$ cat config.mk
export PLATFORM = asap7
export DESIGN_NAME = instr_fetch
export DESIGN_NICKNAME = d
export VERILOG_FILES = /design/src/rtl/riscv_pkg.sv /design/src/rtl/fetch_fifo.sv /design/src/rtl/instr_fetch.sv
export SDC_FILE = /design/constraint.sdc
export NUM_CORES = 1
export LEC_CHECK = 0
export ABC_CLOCK_PERIOD_IN_PS = 390
export BUFFER_PORTS_ARGS = -buffer_cell BUFx2_ASAP7_75t_R
export CAP_MARGIN = 10
export CORE_MARGIN = 1.5
export CORE_UTILIZATION = 48
export CORNER = BC
export CTS_CLUSTER_SIZE = 14
export DETAILED_ROUTE_END_ITERATION = 8
export GPL_ROUTABILITY_DRIVEN = 0
export PLACE_DENSITY = 0.83
export SYNTH_ARGS = -nofsm -noshare
export SYNTH_HDL_FRONTEND = slang
export SYNTH_SLANG_ARGS = --single-unit
export TNS_END_PERCENT = 30
$ cat constraint.sdc
# times in ps, capacitances in fF
create_clock -name clk -period 390 [get_ports clk]
set_clock_uncertainty 20 [all_clocks]
set_input_delay 39 -clock clk [delete_from_list [all_inputs] [get_ports clk]]
set_output_delay 39 -clock clk [all_outputs]
set_load 0.5 [all_outputs]
$ cat src/rtl/riscv_pkg.sv
// riscv_pkg: shared widths, constants and the fetch buffer entry type
package riscv_pkg;
  localparam int INSTR_W = 32;
  localparam int XLEN = 32;
  localparam logic [INSTR_W-1:0] NOP_INSTR = 32'h0000_0013;
  localparam logic [XLEN-1:0] PC_STEP = 32'd4;
  typedef struct packed {
    logic [XLEN-1:0] pc;
    logic [INSTR_W-1:0] instr;
  } fetch_entry_t;
endpackage

$ cat src/rtl/fetch_fifo.sv
// fetch_fifo: pointer/count FIFO with synchronous flush; head read straight from storage
module fetch_fifo #(
  parameter int WIDTH = 64,
  parameter int DEPTH = 2
) (
  input  logic             clk,
  input  logic             rst,
  input  logic             push,
  input  logic             pop,
  input  logic             flush,
  input  logic [WIDTH-1:0] din,
  output logic             full,
  output logic             empty,
  output logic [WIDTH-1:0] head
);
  localparam int AW = $clog2(DEPTH);
  logic [WIDTH-1:0] mem [DEPTH];
  logic [AW-1:0] rd_ptr, wr_ptr;
  logic [AW:0] count;
  assign full = count == (AW+1)'(DEPTH);
  assign empty = count == '0;
  assign head = mem[rd_ptr];
  always_ff @(posedge clk)
    if (push) mem[wr_ptr] <= din;
  always_ff @(posedge clk) begin
    if (rst || flush) begin
      rd_ptr <= '0;
      wr_ptr <= '0;
      count <= '0;
    end else begin
      if (push) wr_ptr <= wr_ptr + AW'(1);
      if (pop) rd_ptr <= rd_ptr + AW'(1);
      count <= count + (AW+1)'(push) - (AW+1)'(pop);
    end
  end
endmodule

$ cat src/rtl/instr_fetch.sv
// instr_fetch: PC owner feeding a combinational instruction ROM, buffering words toward decode
module instr_fetch
  import riscv_pkg::*;
#(
  parameter logic [XLEN-1:0] RESET_PC = 32'h0000_0000,
  parameter int FIFO_DEPTH = 2
) (
  input  logic               clk,
  input  logic               rst,
  input  logic               fetch_en,
  output logic [XLEN-1:0]    imem_addr,
  input  logic [INSTR_W-1:0] imem_instr,
  input  logic               redirect_valid,
  input  logic [XLEN-1:0]    redirect_pc,
  output logic               out_valid,
  input  logic               out_ready,
  output logic [INSTR_W-1:0] out_instr,
  output logic [XLEN-1:0]    out_pc
);
  logic [XLEN-1:0] pc;
  logic full, empty, pop, push;
  fetch_entry_t entry_in, head;
  assign pop = out_valid & out_ready;
  assign push = fetch_en & ~redirect_valid & (~full | pop);
  assign entry_in = '{pc: pc, instr: imem_instr};
  assign imem_addr = pc;
  assign out_valid = ~empty;
  assign out_instr = empty ? NOP_INSTR : head.instr;
  assign out_pc = empty ? '0 : head.pc;
  fetch_fifo #(.WIDTH($bits(fetch_entry_t)), .DEPTH(FIFO_DEPTH)) u_fifo (
    .clk(clk),
    .rst(rst),
    .push(push),
    .pop(pop),
    .flush(redirect_valid),
    .din(entry_in),
    .full(full),
    .empty(empty),
    .head(head)
  );
  always_ff @(posedge clk)
    if (rst) pc <= RESET_PC;
    else if (redirect_valid) pc <= {redirect_pc[XLEN-1:2], 2'b00};
    else if (push) pc <= pc + PC_STEP;
endmodule
$ cat asap7_excerpts/config.mk
# From asap7/config.mk (excerpt)
# The design's config.mk overrides what is set with ?=.
export DONT_USE_CELLS          = *x1p*_ASAP7* *xp*_ASAP7*
export DONT_USE_CELLS          += SDF* ICG*
export MIN_ROUTING_LAYER       ?= M2
export MIN_CLK_ROUTING_LAYER   ?= M4
export MAX_ROUTING_LAYER       ?= M7
$ cat asap7_excerpts/tech.lef
# From asap7/lef/asap7_tech_1x_201209.lef (excerpt)
LAYER M2
  TYPE ROUTING ;
  DIRECTION HORIZONTAL ;
  WIDTH 0.018 ;
  PITCH 0.045 0.036 ;
END M2
LAYER M3
  TYPE ROUTING ;
  DIRECTION VERTICAL ;
  PITCH 0.036 ;
  WIDTH 0.018 ;
END M3
LAYER M4
  TYPE ROUTING ;
  DIRECTION HORIZONTAL ;
  PITCH 0.048 ;
  WIDTH 0.024 ;
END M4
LAYER M5
  TYPE ROUTING ;
  DIRECTION VERTICAL ;
  PITCH 0.048 ;
  WIDTH 0.024 ;
END M5
LAYER M6
  TYPE ROUTING ;
  DIRECTION HORIZONTAL ;
  PITCH 0.064 ;
  WIDTH 0.032 ;
END M6
LAYER M7
  TYPE ROUTING ;
  DIRECTION VERTICAL ;
  PITCH 0.064 ;
  WIDTH 0.032 ;
  TYPE ROUTING ;
  DIRECTION VERTICAL ;
END M7
# From asap7/lef/asap7sc7p5t_28_R_1x_220121a.lef (excerpt)
SITE asap7sc7p5t
  CLASS CORE ;
  SIZE 0.054 BY 0.270 ;
END asap7sc7p5t
$ cat asap7_excerpts/setRC.tcl
# From asap7/setRC.tcl (excerpt)
# kohm/um and fF/um, for estimates until the routed wires are extracted.
set_layer_rc -layer M2 -resistance 4.62311E-02 -capacitance 1.84542E-01
set_layer_rc -layer M3 -resistance 3.63251E-02 -capacitance 1.53955E-01
set_layer_rc -layer M4 -resistance 2.03083E-02 -capacitance 1.89434E-01
set_layer_rc -layer M5 -resistance 1.93005E-02 -capacitance 1.71593E-01
set_layer_rc -layer M6 -resistance 1.18619E-02 -capacitance 1.76146E-01
set_layer_rc -layer M7 -resistance 1.25311E-02 -capacitance 1.47030E-01
set_wire_rc -signal -resistance 3.23151E-02 -capacitance 1.73323E-01
set_wire_rc -clock -resistance 5.13971E-02 -capacitance 1.44549E-01
$ cat asap7_excerpts/cells.lib
/* An excerpt, not the whole library; the values are those that the flow read. It holds, for a
   selection of cell families, the type with the most total area after synthesis. It also covers
   part of the worst setup path after layout. Delay tables are given for some arcs of that path, cut
   to the rows and columns near its slews and loads. Of an arc's conditions, only those that set its
   delay on the path are kept. Units and nominal conditions, the same in each file, are given once.
   Everything else is left out. */
/* asap7/lib/NLDM/asap7sc7p5t_AO_RVT_FF_nldm_211120.lib.gz */
library (asap7sc7p5t_AO_RVT_FF_nldm_211120) {
  delay_model : table_lookup;
  capacitive_load_unit (1,ff);
  leakage_power_unit : "1pW";
  time_unit : "1ps";
  voltage_unit : "1V";
  nom_temperature : 0;
  nom_voltage : 0.77;
  operating_conditions (PVT_0P77V_0C) {
    process : 1;
    temperature : 0;
    voltage : 0.77;
  }
  cell (AO21x1_ASAP7_75t_R) {
    area : 0.08748;
    leakage_power () {
      value : 82.0151;
    }
    pin (Y) {
      direction : output;
      function : "(A1 * A2) + (B)";
    }
    pin (A1) {
      direction : input;
      capacitance : 0.620008;
      rise_capacitance : 0.620008;
      fall_capacitance : 0.611597;
    }
    pin (A2) {
      direction : input;
      capacitance : 0.634173;
      rise_capacitance : 0.634173;
      fall_capacitance : 0.634001;
    }
    pin (B) {
      direction : input;
      capacitance : 0.634463;
      rise_capacitance : 0.626818;
      fall_capacitance : 0.634463;
    }
  }
}
/* asap7/lib/NLDM/asap7sc7p5t_INVBUF_RVT_FF_nldm_220122.lib.gz */
library (asap7sc7p5t_INVBUF_RVT_FF_nldm_211120) {
  lu_table_template (delay_template_7x7_x1) {
    variable_1 : input_net_transition;
    variable_2 : total_output_net_capacitance;
  }
  cell (BUFx2_ASAP7_75t_R) {
    area : 0.0729;
    pin (Y) {
      direction : output;
      function : "A";
      timing () {
        related_pin : "A";
        timing_sense : positive_unate;
        timing_type : combinational;
        cell_rise (delay_template_7x7_x1) {
          index_1 ("10, 20");
          index_2 ("1.44, 2.88, 5.76");
          values ( \
            "14.375, 16.6819, 20.7855", \
            "17.1077, 19.4002, 23.4934" \
          );
        }
      }
    }
    pin (A) {
      direction : input;
      capacitance : 0.577042;
      rise_capacitance : 0.577042;
      fall_capacitance : 0.576706;
    }
  }
  cell (BUFx6f_ASAP7_75t_R) {
    area : 0.1458;
    pin (Y) {
      direction : output;
      function : "A";
      timing () {
        related_pin : "A";
        timing_sense : positive_unate;
        timing_type : combinational;
        cell_rise (delay_template_7x7_x1) {
          index_1 ("40, 80, 160");
          index_2 ("11.52, 23.04, 46.08");
          values ( \
            "23.5191, 28.9429, 39.4394", \
            "28.2278, 33.6601, 44.03", \
            "34.1025, 39.6278, 50.11" \
          );
        }
      }
    }
    pin (A) {
      direction : input;
      capacitance : 1.33316;
      rise_capacitance : 1.33316;
      fall_capacitance : 1.32962;
    }
  }
}
/* asap7/lib/NLDM/asap7sc7p5t_OA_RVT_FF_nldm_211120.lib.gz */
library (asap7sc7p5t_OA_RVT_FF_nldm_211120) {
  lu_table_template (delay_template_7x7_x1) {
    variable_1 : input_net_transition;
    variable_2 : total_output_net_capacitance;
  }
  cell (OA211x2_ASAP7_75t_R) {
    area : 0.11664;
    pin (Y) {
      direction : output;
      function : "(A1 * B * C) + (A2 * B * C)";
      timing () {
        related_pin : "B";
        timing_sense : positive_unate;
        timing_type : combinational;
        when : "(A1 * !A2 * C)";
        cell_rise (delay_template_7x7_x1) {
          index_1 ("40, 80");
          index_2 ("1.44, 2.88");
          values ( \
            "26.4805, 29.3783", \
            "31.1731, 34.1676" \
          );
        }
      }
    }
    pin (A1) {
      direction : input;
      capacitance : 0.541166;
      rise_capacitance : 0.536639;
      fall_capacitance : 0.541166;
    }
    pin (A2) {
      direction : input;
      capacitance : 0.570419;
      rise_capacitance : 0.570067;
      fall_capacitance : 0.570419;
    }
    pin (B) {
      direction : input;
      capacitance : 0.437017;
      rise_capacitance : 0.437017;
      fall_capacitance : 0.430291;
    }
    pin (C) {
      direction : input;
      capacitance : 0.447261;
      rise_capacitance : 0.447261;
      fall_capacitance : 0.439142;
    }
  }
}
/* asap7/lib/NLDM/asap7sc7p5t_SIMPLE_RVT_FF_nldm_211120.lib.gz */
library (asap7sc7p5t_SIMPLE_RVT_FF_nldm_250407) {
  lu_table_template (delay_template_7x7) {
    variable_1 : input_net_transition;
    variable_2 : total_output_net_capacitance;
  }
  cell (NAND2x1_ASAP7_75t_R) {
    area : 0.08748;
    cell_leakage_power : 73.0228;
    leakage_power () {
      value : 73.0228;
    }
    pin (Y) {
      direction : output;
      function : "(!A) + (!B)";
      timing () {
        related_pin : "B";
        timing_sense : negative_unate;
        timing_type : combinational;
        cell_rise (delay_template_7x7) {
          index_1 ("20, 40");
          index_2 ("5.76, 11.52, 23.04");
          values ( \
            "25.0184, 40.2995, 70.6058", \
            "31.8865, 47.2529, 77.6117" \
          );
        }
      }
    }
    pin (A) {
      direction : input;
      capacitance : 1.07898;
      rise_capacitance : 1.07898;
      fall_capacitance : 1.04531;
    }
    pin (B) {
      direction : input;
      capacitance : 1.08055;
      rise_capacitance : 1.07894;
      fall_capacitance : 1.08055;
    }
  }
}
/* asap7/lib/NLDM/asap7sc7p5t_SEQ_RVT_FF_nldm_220123.lib */
library (asap7sc7p5t_SEQ_RVT_FF_nldm_220123) {
  lu_table_template (delay_template_7x7) {
    variable_1 : input_net_transition;
    variable_2 : total_output_net_capacitance;
  }
  cell (DFFHQNx1_ASAP7_75t_R) {
    area : 0.2916;
    leakage_power () {
      value : 150.698;
    }
    pin (QN) {
      direction : output;
      function : "IQN";
      timing () {
        related_pin : "CLK";
        timing_sense : non_unate;
        timing_type : rising_edge;
        cell_fall (delay_template_7x7) {
          index_1 ("10, 20");
          index_2 ("5.76, 11.52");
          values ( \
            "51.954, 66.7169", \
            "54.6668, 69.46" \
          );
        }
      }
    }
    pin (CLK) {
      direction : input;
      capacitance : 0.52201;
      rise_capacitance : 0.517449;
      fall_capacitance : 0.52201;
    }
    pin (D) {
      direction : input;
      capacitance : 0.62135;
      rise_capacitance : 0.62135;
      fall_capacitance : 0.619256;
    }
    ff (IQN,IQNN) {
      clocked_on : "CLK";
      next_state : "!D";
    }
  }
}
# Word-level counts from Yosys, hierarchy flattened
# Memories as Yosys holds them, arrays and structs flattened. A register that Yosys moved wholly into a read port is not among the register bits.
# Index checks and enable logic that the tools add are counted.
# word_totals
register_bits	36
ramBits	128
elab_cells	31
n_memories	1
# memory_table
name	depth	word_bits	rd	rd_clocked_by_memory_dff	write_ports	line	rtl
u_fifo.mem	2	64	1	1	1	fetch_fifo.sv:17	logic [WIDTH-1:0] mem [DEPTH];
# op_classes
n_addsub	5
n_eq_ne	1
muxes	8
n_bitwise	7
n_reduce_logical	4
# ops
operator	n
two-way mux 32 bit	4
adder 32 x 3 -> 32 bit, second input constant	1
two-way mux 1 bit	4
bitwise AND 1 bit	3
NOT 1 bit	3
adder 1 bit, second input constant	2
adder 2 x 1 -> 2 bit	1
== test 2 bit, second input constant	1
logical NOT 2 bit	1
nonzero test 2 bit	1
OR reduction 2 bit	1
subtractor 2 x 1 -> 2 bit	1
logical OR 1 bit	1
bitwise OR 1 bit	1

# Depth between registers and ports, before layout
# depth
word_depth	7
depth_mapped	8
ltp_nobuf	5

# By module
# From an unflattened synthesis, not the netlist that was laid out.
# hier_totals
hier_cells	956
hier_area_um2	120.810
# by_module_without_submodules
mod	n_inst	cells_per_inst	area_per_inst_um2	seq_area_each_um2
fetch_fifo	1	643	84.972	38.783
instr_fetch	1	313	35.838	8.748

# Worst setup path before layout
# No wires, ideal clock.
# synth_timing
kind	flip-flop to flip-flop
start	reg pc[2] (netlist: imem_addr[2])
end	reg pc[24] (netlist: imem_addr[24])
setup_ps	9.2
arrival_time_ps	199.2
setup_slack_ps	161.7
path_stages_with_launch	7
synth_period_minus_slack_ps	228.3
cell_sequence	DFFHQNx1 OR4x1 BUFx6f OR3x2 OR4x2 OR2x2 AO32x1
# synth_between
elab_chain_cells	3
# synth_lines
element	line	rtl
start: declaration	instr_fetch.sv:20	logic [XLEN-1:0] pc;
start signal: assignment	instr_fetch.sv:43	else if (redirect_valid) pc <= {redirect_pc[XLEN-1:2], 2'b00};
start signal: assignment	instr_fetch.sv:44	else if (push) pc <= pc + PC_STEP;
adder 32 x 3 -> 32 bit	instr_fetch.sv:44	
two-way mux 32 bit	instr_fetch.sv:44	
two-way mux 32 bit	instr_fetch.sv:43	
# No other way between the ends. The select of a mux whose other input is x is not followed.
# A chain may end at the register's enable or synchronous reset.

# Final worst setup path
# layout_timing
start	reg u_fifo.count[0]
end	out out_instr[26]
# layout_between
elab_chain_cells	2
# layout_lines
element	line	rtl
start: declaration	fetch_fifo.sv:19	logic [AW:0] count;
start signal: assignment	fetch_fifo.sv:33	count <= count + (AW+1)'(push) - (AW+1)'(pop);
logical NOT 2 bit	fetch_fifo.sv:21	assign empty = count == '0;
two-way mux 32 bit	instr_fetch.sv:28	assign out_instr = empty ? NOP_INSTR : head.instr;
end: declaration	instr_fetch.sv:17	output logic [INSTR_W-1:0] out_instr,
# No other way between the ends.

# Cells and area after synthesis, for the excerpt's cell types
# synth_cell_usage
cell	n	total_area_um2
DFFHQNx1	159	46.364
NAND2x1	138	12.072
AO21x1	86	7.523
OA211x2	62	7.232
BUFx2	74	5.395
BUFx6f	1	0.146
other types (28)	388	33.374
all cells	908	112.106

# Cell delays on the worst setup path of the routed design
# Extracted parasitics: loads include the wires, and delays are computed at the effective capacitance, not at the whole load.
# layout_launch
kind	flip-flop to output port
launch_clock_arrival_ps	63.2
# layout_path_arcs
cell	pins	edge_in_out	input_wire_delay_ps	input_transition_ps	fanout	load_fF	cell_delay_ps
DFFHQNx1	CLK->QN	rise->fall	0.0	15.5	6	5.82	53.3
NAND2x1	B->Y	fall->rise	0.3	39.5	28	21.08	68.1
BUFx6f	A->Y	rise->rise	5.0	141.7	38	26.70	36.5
OA211x2	B->Y	rise->rise	9.0	44.3	1	1.11	26.3
BUFx2	A->Y	rise->rise	0.2	10.3	1	0.81	13.4
# layout_capture
arrival_time_ps	275.4
required_time_ps	331.0
setup_slack_ps	55.6

==> results.json <==
{
  "drt_pass1_iterations": 4,
  "synth.distinct_cells": 34,
  "yosys.area.top_type": "DFFHQNx1",
  "drtIter0Drc": 184,
  "async_flop_share_pct": 0,
  "clockBufferDepth": 2,
  "cts_resized": 0,
  "required_ps": 331,
  "power_density_nw_per_um2": 13000,
  "wl_per_cell_um": 1.99,
  "finalNetCount": 1267,
  "p_comb_share_pct": 21.3,
  "synth_warnings": 1,
  "final_cell_mix": "BUFx2, DFFHQNx1, NAND2x1",
  "seq_area_frac_synth_pct": 41.4,
  "p_int_mw": 1.31,
  "ys_seq_elements": 159,
  "chipHeight_um": 18.3,
  "clk_latency_ps": 65,
  "fp.coreArea_sq_um": 230,
  "fp.dieArea_sq_um": 334,
  "crit_type": "flip-flop to primary output",
  "setup_violations": 0,
  "utilization_pct": 61.9,
  "grt_pass1_vias": 8184,
  "layout_commonest_cell": "BUFx2",
  "fin_crit_sh_pct": 85.8,
  "leakagePower_nw": 89.0,
  "tritoncts": "done",
  "cts_made_buffers": 17,
  "p_sw_share_pct": 29.2,
  "slew_headroom_pct": 53.3,
  "clkPwrFrac_pct": 31.9,
  "rsz0062_at_grt": "no",
  "grt_pass1_wl_mm": 4.15,
  "start_util_pct": 48.7,
  "dpl.cell_count": 1117,
  "arrival_ps": 275,
  "viasPerCell": 6.95,
  "syn_inst": 908,
  "hold_viol": 0,
  "tightest_slew_ps": 149,
  "ir_worst_vdd_mv": 4.61,
  "drc": 0,
  "power_frac_seq_pct": 46.7,
  "netlist_area_sq_um": 112,
  "fmax_mhz": 2990,
  "startpoint_type": "flip-flop",
  "htreeDepth": 4,
  "status": "completed",
  "min_period_ps": 334,
  "clock-root-buffer": "BUFx4",
  "slew_viol_final": 0,
  "critical_path.max_fanout": 38,
  "num_vias": 9201,
  "synthFlopType": "DFFHQNx1",
  "dpl_worst_slack_ps": 101,
  "n_antenna_cell": 0,
  "path_clk_slew_ps": 16,
  "drtAntennaViolNets": 0,
  "drv_cap": 0,
  "grt_max_degree": 60,
  "area_growth_pct": 27.2,
  "ios": 166,
  "switching_power_uw": 542,
  "clock-sinks": 159,
  "dp.final_hpwl_mm": 1.73,
  "synth_top_area_share_pct": 41.4,
  "stdcell_count": 1323,
  "final_layout_size_suffix_gt1_share_pct": 48.2,
  "num_rows": 56,
  "io_buffers": 159,
  "ys_top_cells_by_area": "DFFHQNx1, NAND2x1, AO21x1, OA21x2, OA211x2",
  "setup.worst_path.end_class": "primary output",
  "hold_class": "input pin to flip-flop",
  "grt_usage_pct": 9.30,
  "syn-mean-instance-area_sq_um": 0.123,
  "grt_remaining_overflow": 0,
  "die_w_um": 18.3,
  "routed_wl_mm": 2.63,
  "final.setup.worst_slack_ps": 55.6,
  "setup_tns_ps": 0
}
[stage by stage]
step / power, mW / instance area [sq um] / hold WS, ps
after global routing: 1.90 / 143 / 0.282
final: 1.85 / 143 / 2.28
after detailed placement: 1.22 / 123 / 24.6
after floorplan: 1.16 / 112 / 22.1
after CTS: 1.85 / 143 / 0.00540
after global placement: 1.22 / 123 / 24.6
[path summary, 6_finish.rpt]
| kind | startpoint | end | slack, ps | depth (start not counted) |
|---|---|---|---|---|
| hold / removal | redirect_pc[11] | imem_addr[11]$_SDFFE_PP0P_ | 2 | 4 |
| setup reg to reg | u_fifo.count[0]$_SDFF_PP0_ | u_fifo.mem[0][28]$_DFFE_PP_ | 96 | 7 |
| setup / recovery | u_fifo.count[0]$_SDFF_PP0_ | out_instr[26] | 56 | 4 |
| hold reg to reg | imem_addr[31]$_SDFFE_PP0P_ | u_fifo.mem[1][63]$_DFFE_PP_ | 25 | 2 |
[cell usage after synthesis (11+ instances only)]
| master | n |
|---|---|
| AND2x2 | 46 |
| AND3x1 | 24 |
| OA211x2 | 62 |
| NAND2x1 | 138 |
| OR4x1 | 11 |
| OR3x1 | 23 |
| BUFx2 | 74 |
| INVx1 | 98 |
| AO32x1 | 17 |
| DFFHQNx1 | 159 |
| OA21x2 | 73 |
| NOR2x1 | 44 |
| AO21x1 | 86 |
[power by group through the flow]
stage	logic [mW]	registers (mW)	clock network [mW]
after floorplan	0.287	0.875	0
after CTS	0.392	0.867	0.595
after detailed placement	0.337	0.885	0
after global routing	0.414	0.872	0.615
after global placement	0.333	0.884	0
final	0.396	0.867	0.592
[cell type report]
| class | count | area, sq um |
|---|---|---|
| tap | 112 | 3.27 |
| multi-input combinational | 573 | 55.7 |
| fill | 1030 | 87.7 |
| inverter | 98 | 4.29 |
| clock inverter | 15 | 3.78 |
| clock buffer | 17 | 3.37 |
| timing repair buffer | 345 | 25.6 |
| sequential | 159 | 46.4 |
| tie | 4 | 0.175 |
[logic make-up (layout without fill, tap and decap cells)]
kind of cell | Yosys count | in the layout | synth area share [%]
buf+inv | 175 | 475 | 8.92
flops | 159 | 159 | 41.4
xor+xnor | 5 | 5 | 0.728
simple gates | 313 | 313 | 25.2
other cells | 1 | 4 | 0.0390
compound gates | 255 | 255 | 23.8
[sequential cells by signal (all words and copies together), names as in the netlist, named ones only]
name,cells
imem_addr,30
u_fifo.count,2
u_fifo.mem,124
u_fifo.rd_ptr,1
u_fifo.wr_ptr,1
[layer usage]
metal / share of wire [%] / wire, um / global-route usage (%) / up-vias
M4: 11 / 277 / 2.45 / 117
M7: 0 / 0 / 0 / -
M5: 3.5 / 93 / 2.50 / 2
M2: 36 / 960 / 21.3 / 4856
M6: 0 / 0 / 0 / 0
M3: 49 / 1300 / 18.9 / 622
M1: - / - / - / 3604
[critical path, cell delays in order (launching register included)]
cell      delay, ps
DFFHQNx1         53
NAND2x1          68
BUFx6f           36
OA211x2          26
BUFx2            13
[what timing repair did]
item                                   in CTS  in global routing
endpoints found under the hold margin      98                  0
setup buffers                               0                  0
hold buffers                              174                  0
Note: power is estimated with default switching activity, not from simulation.
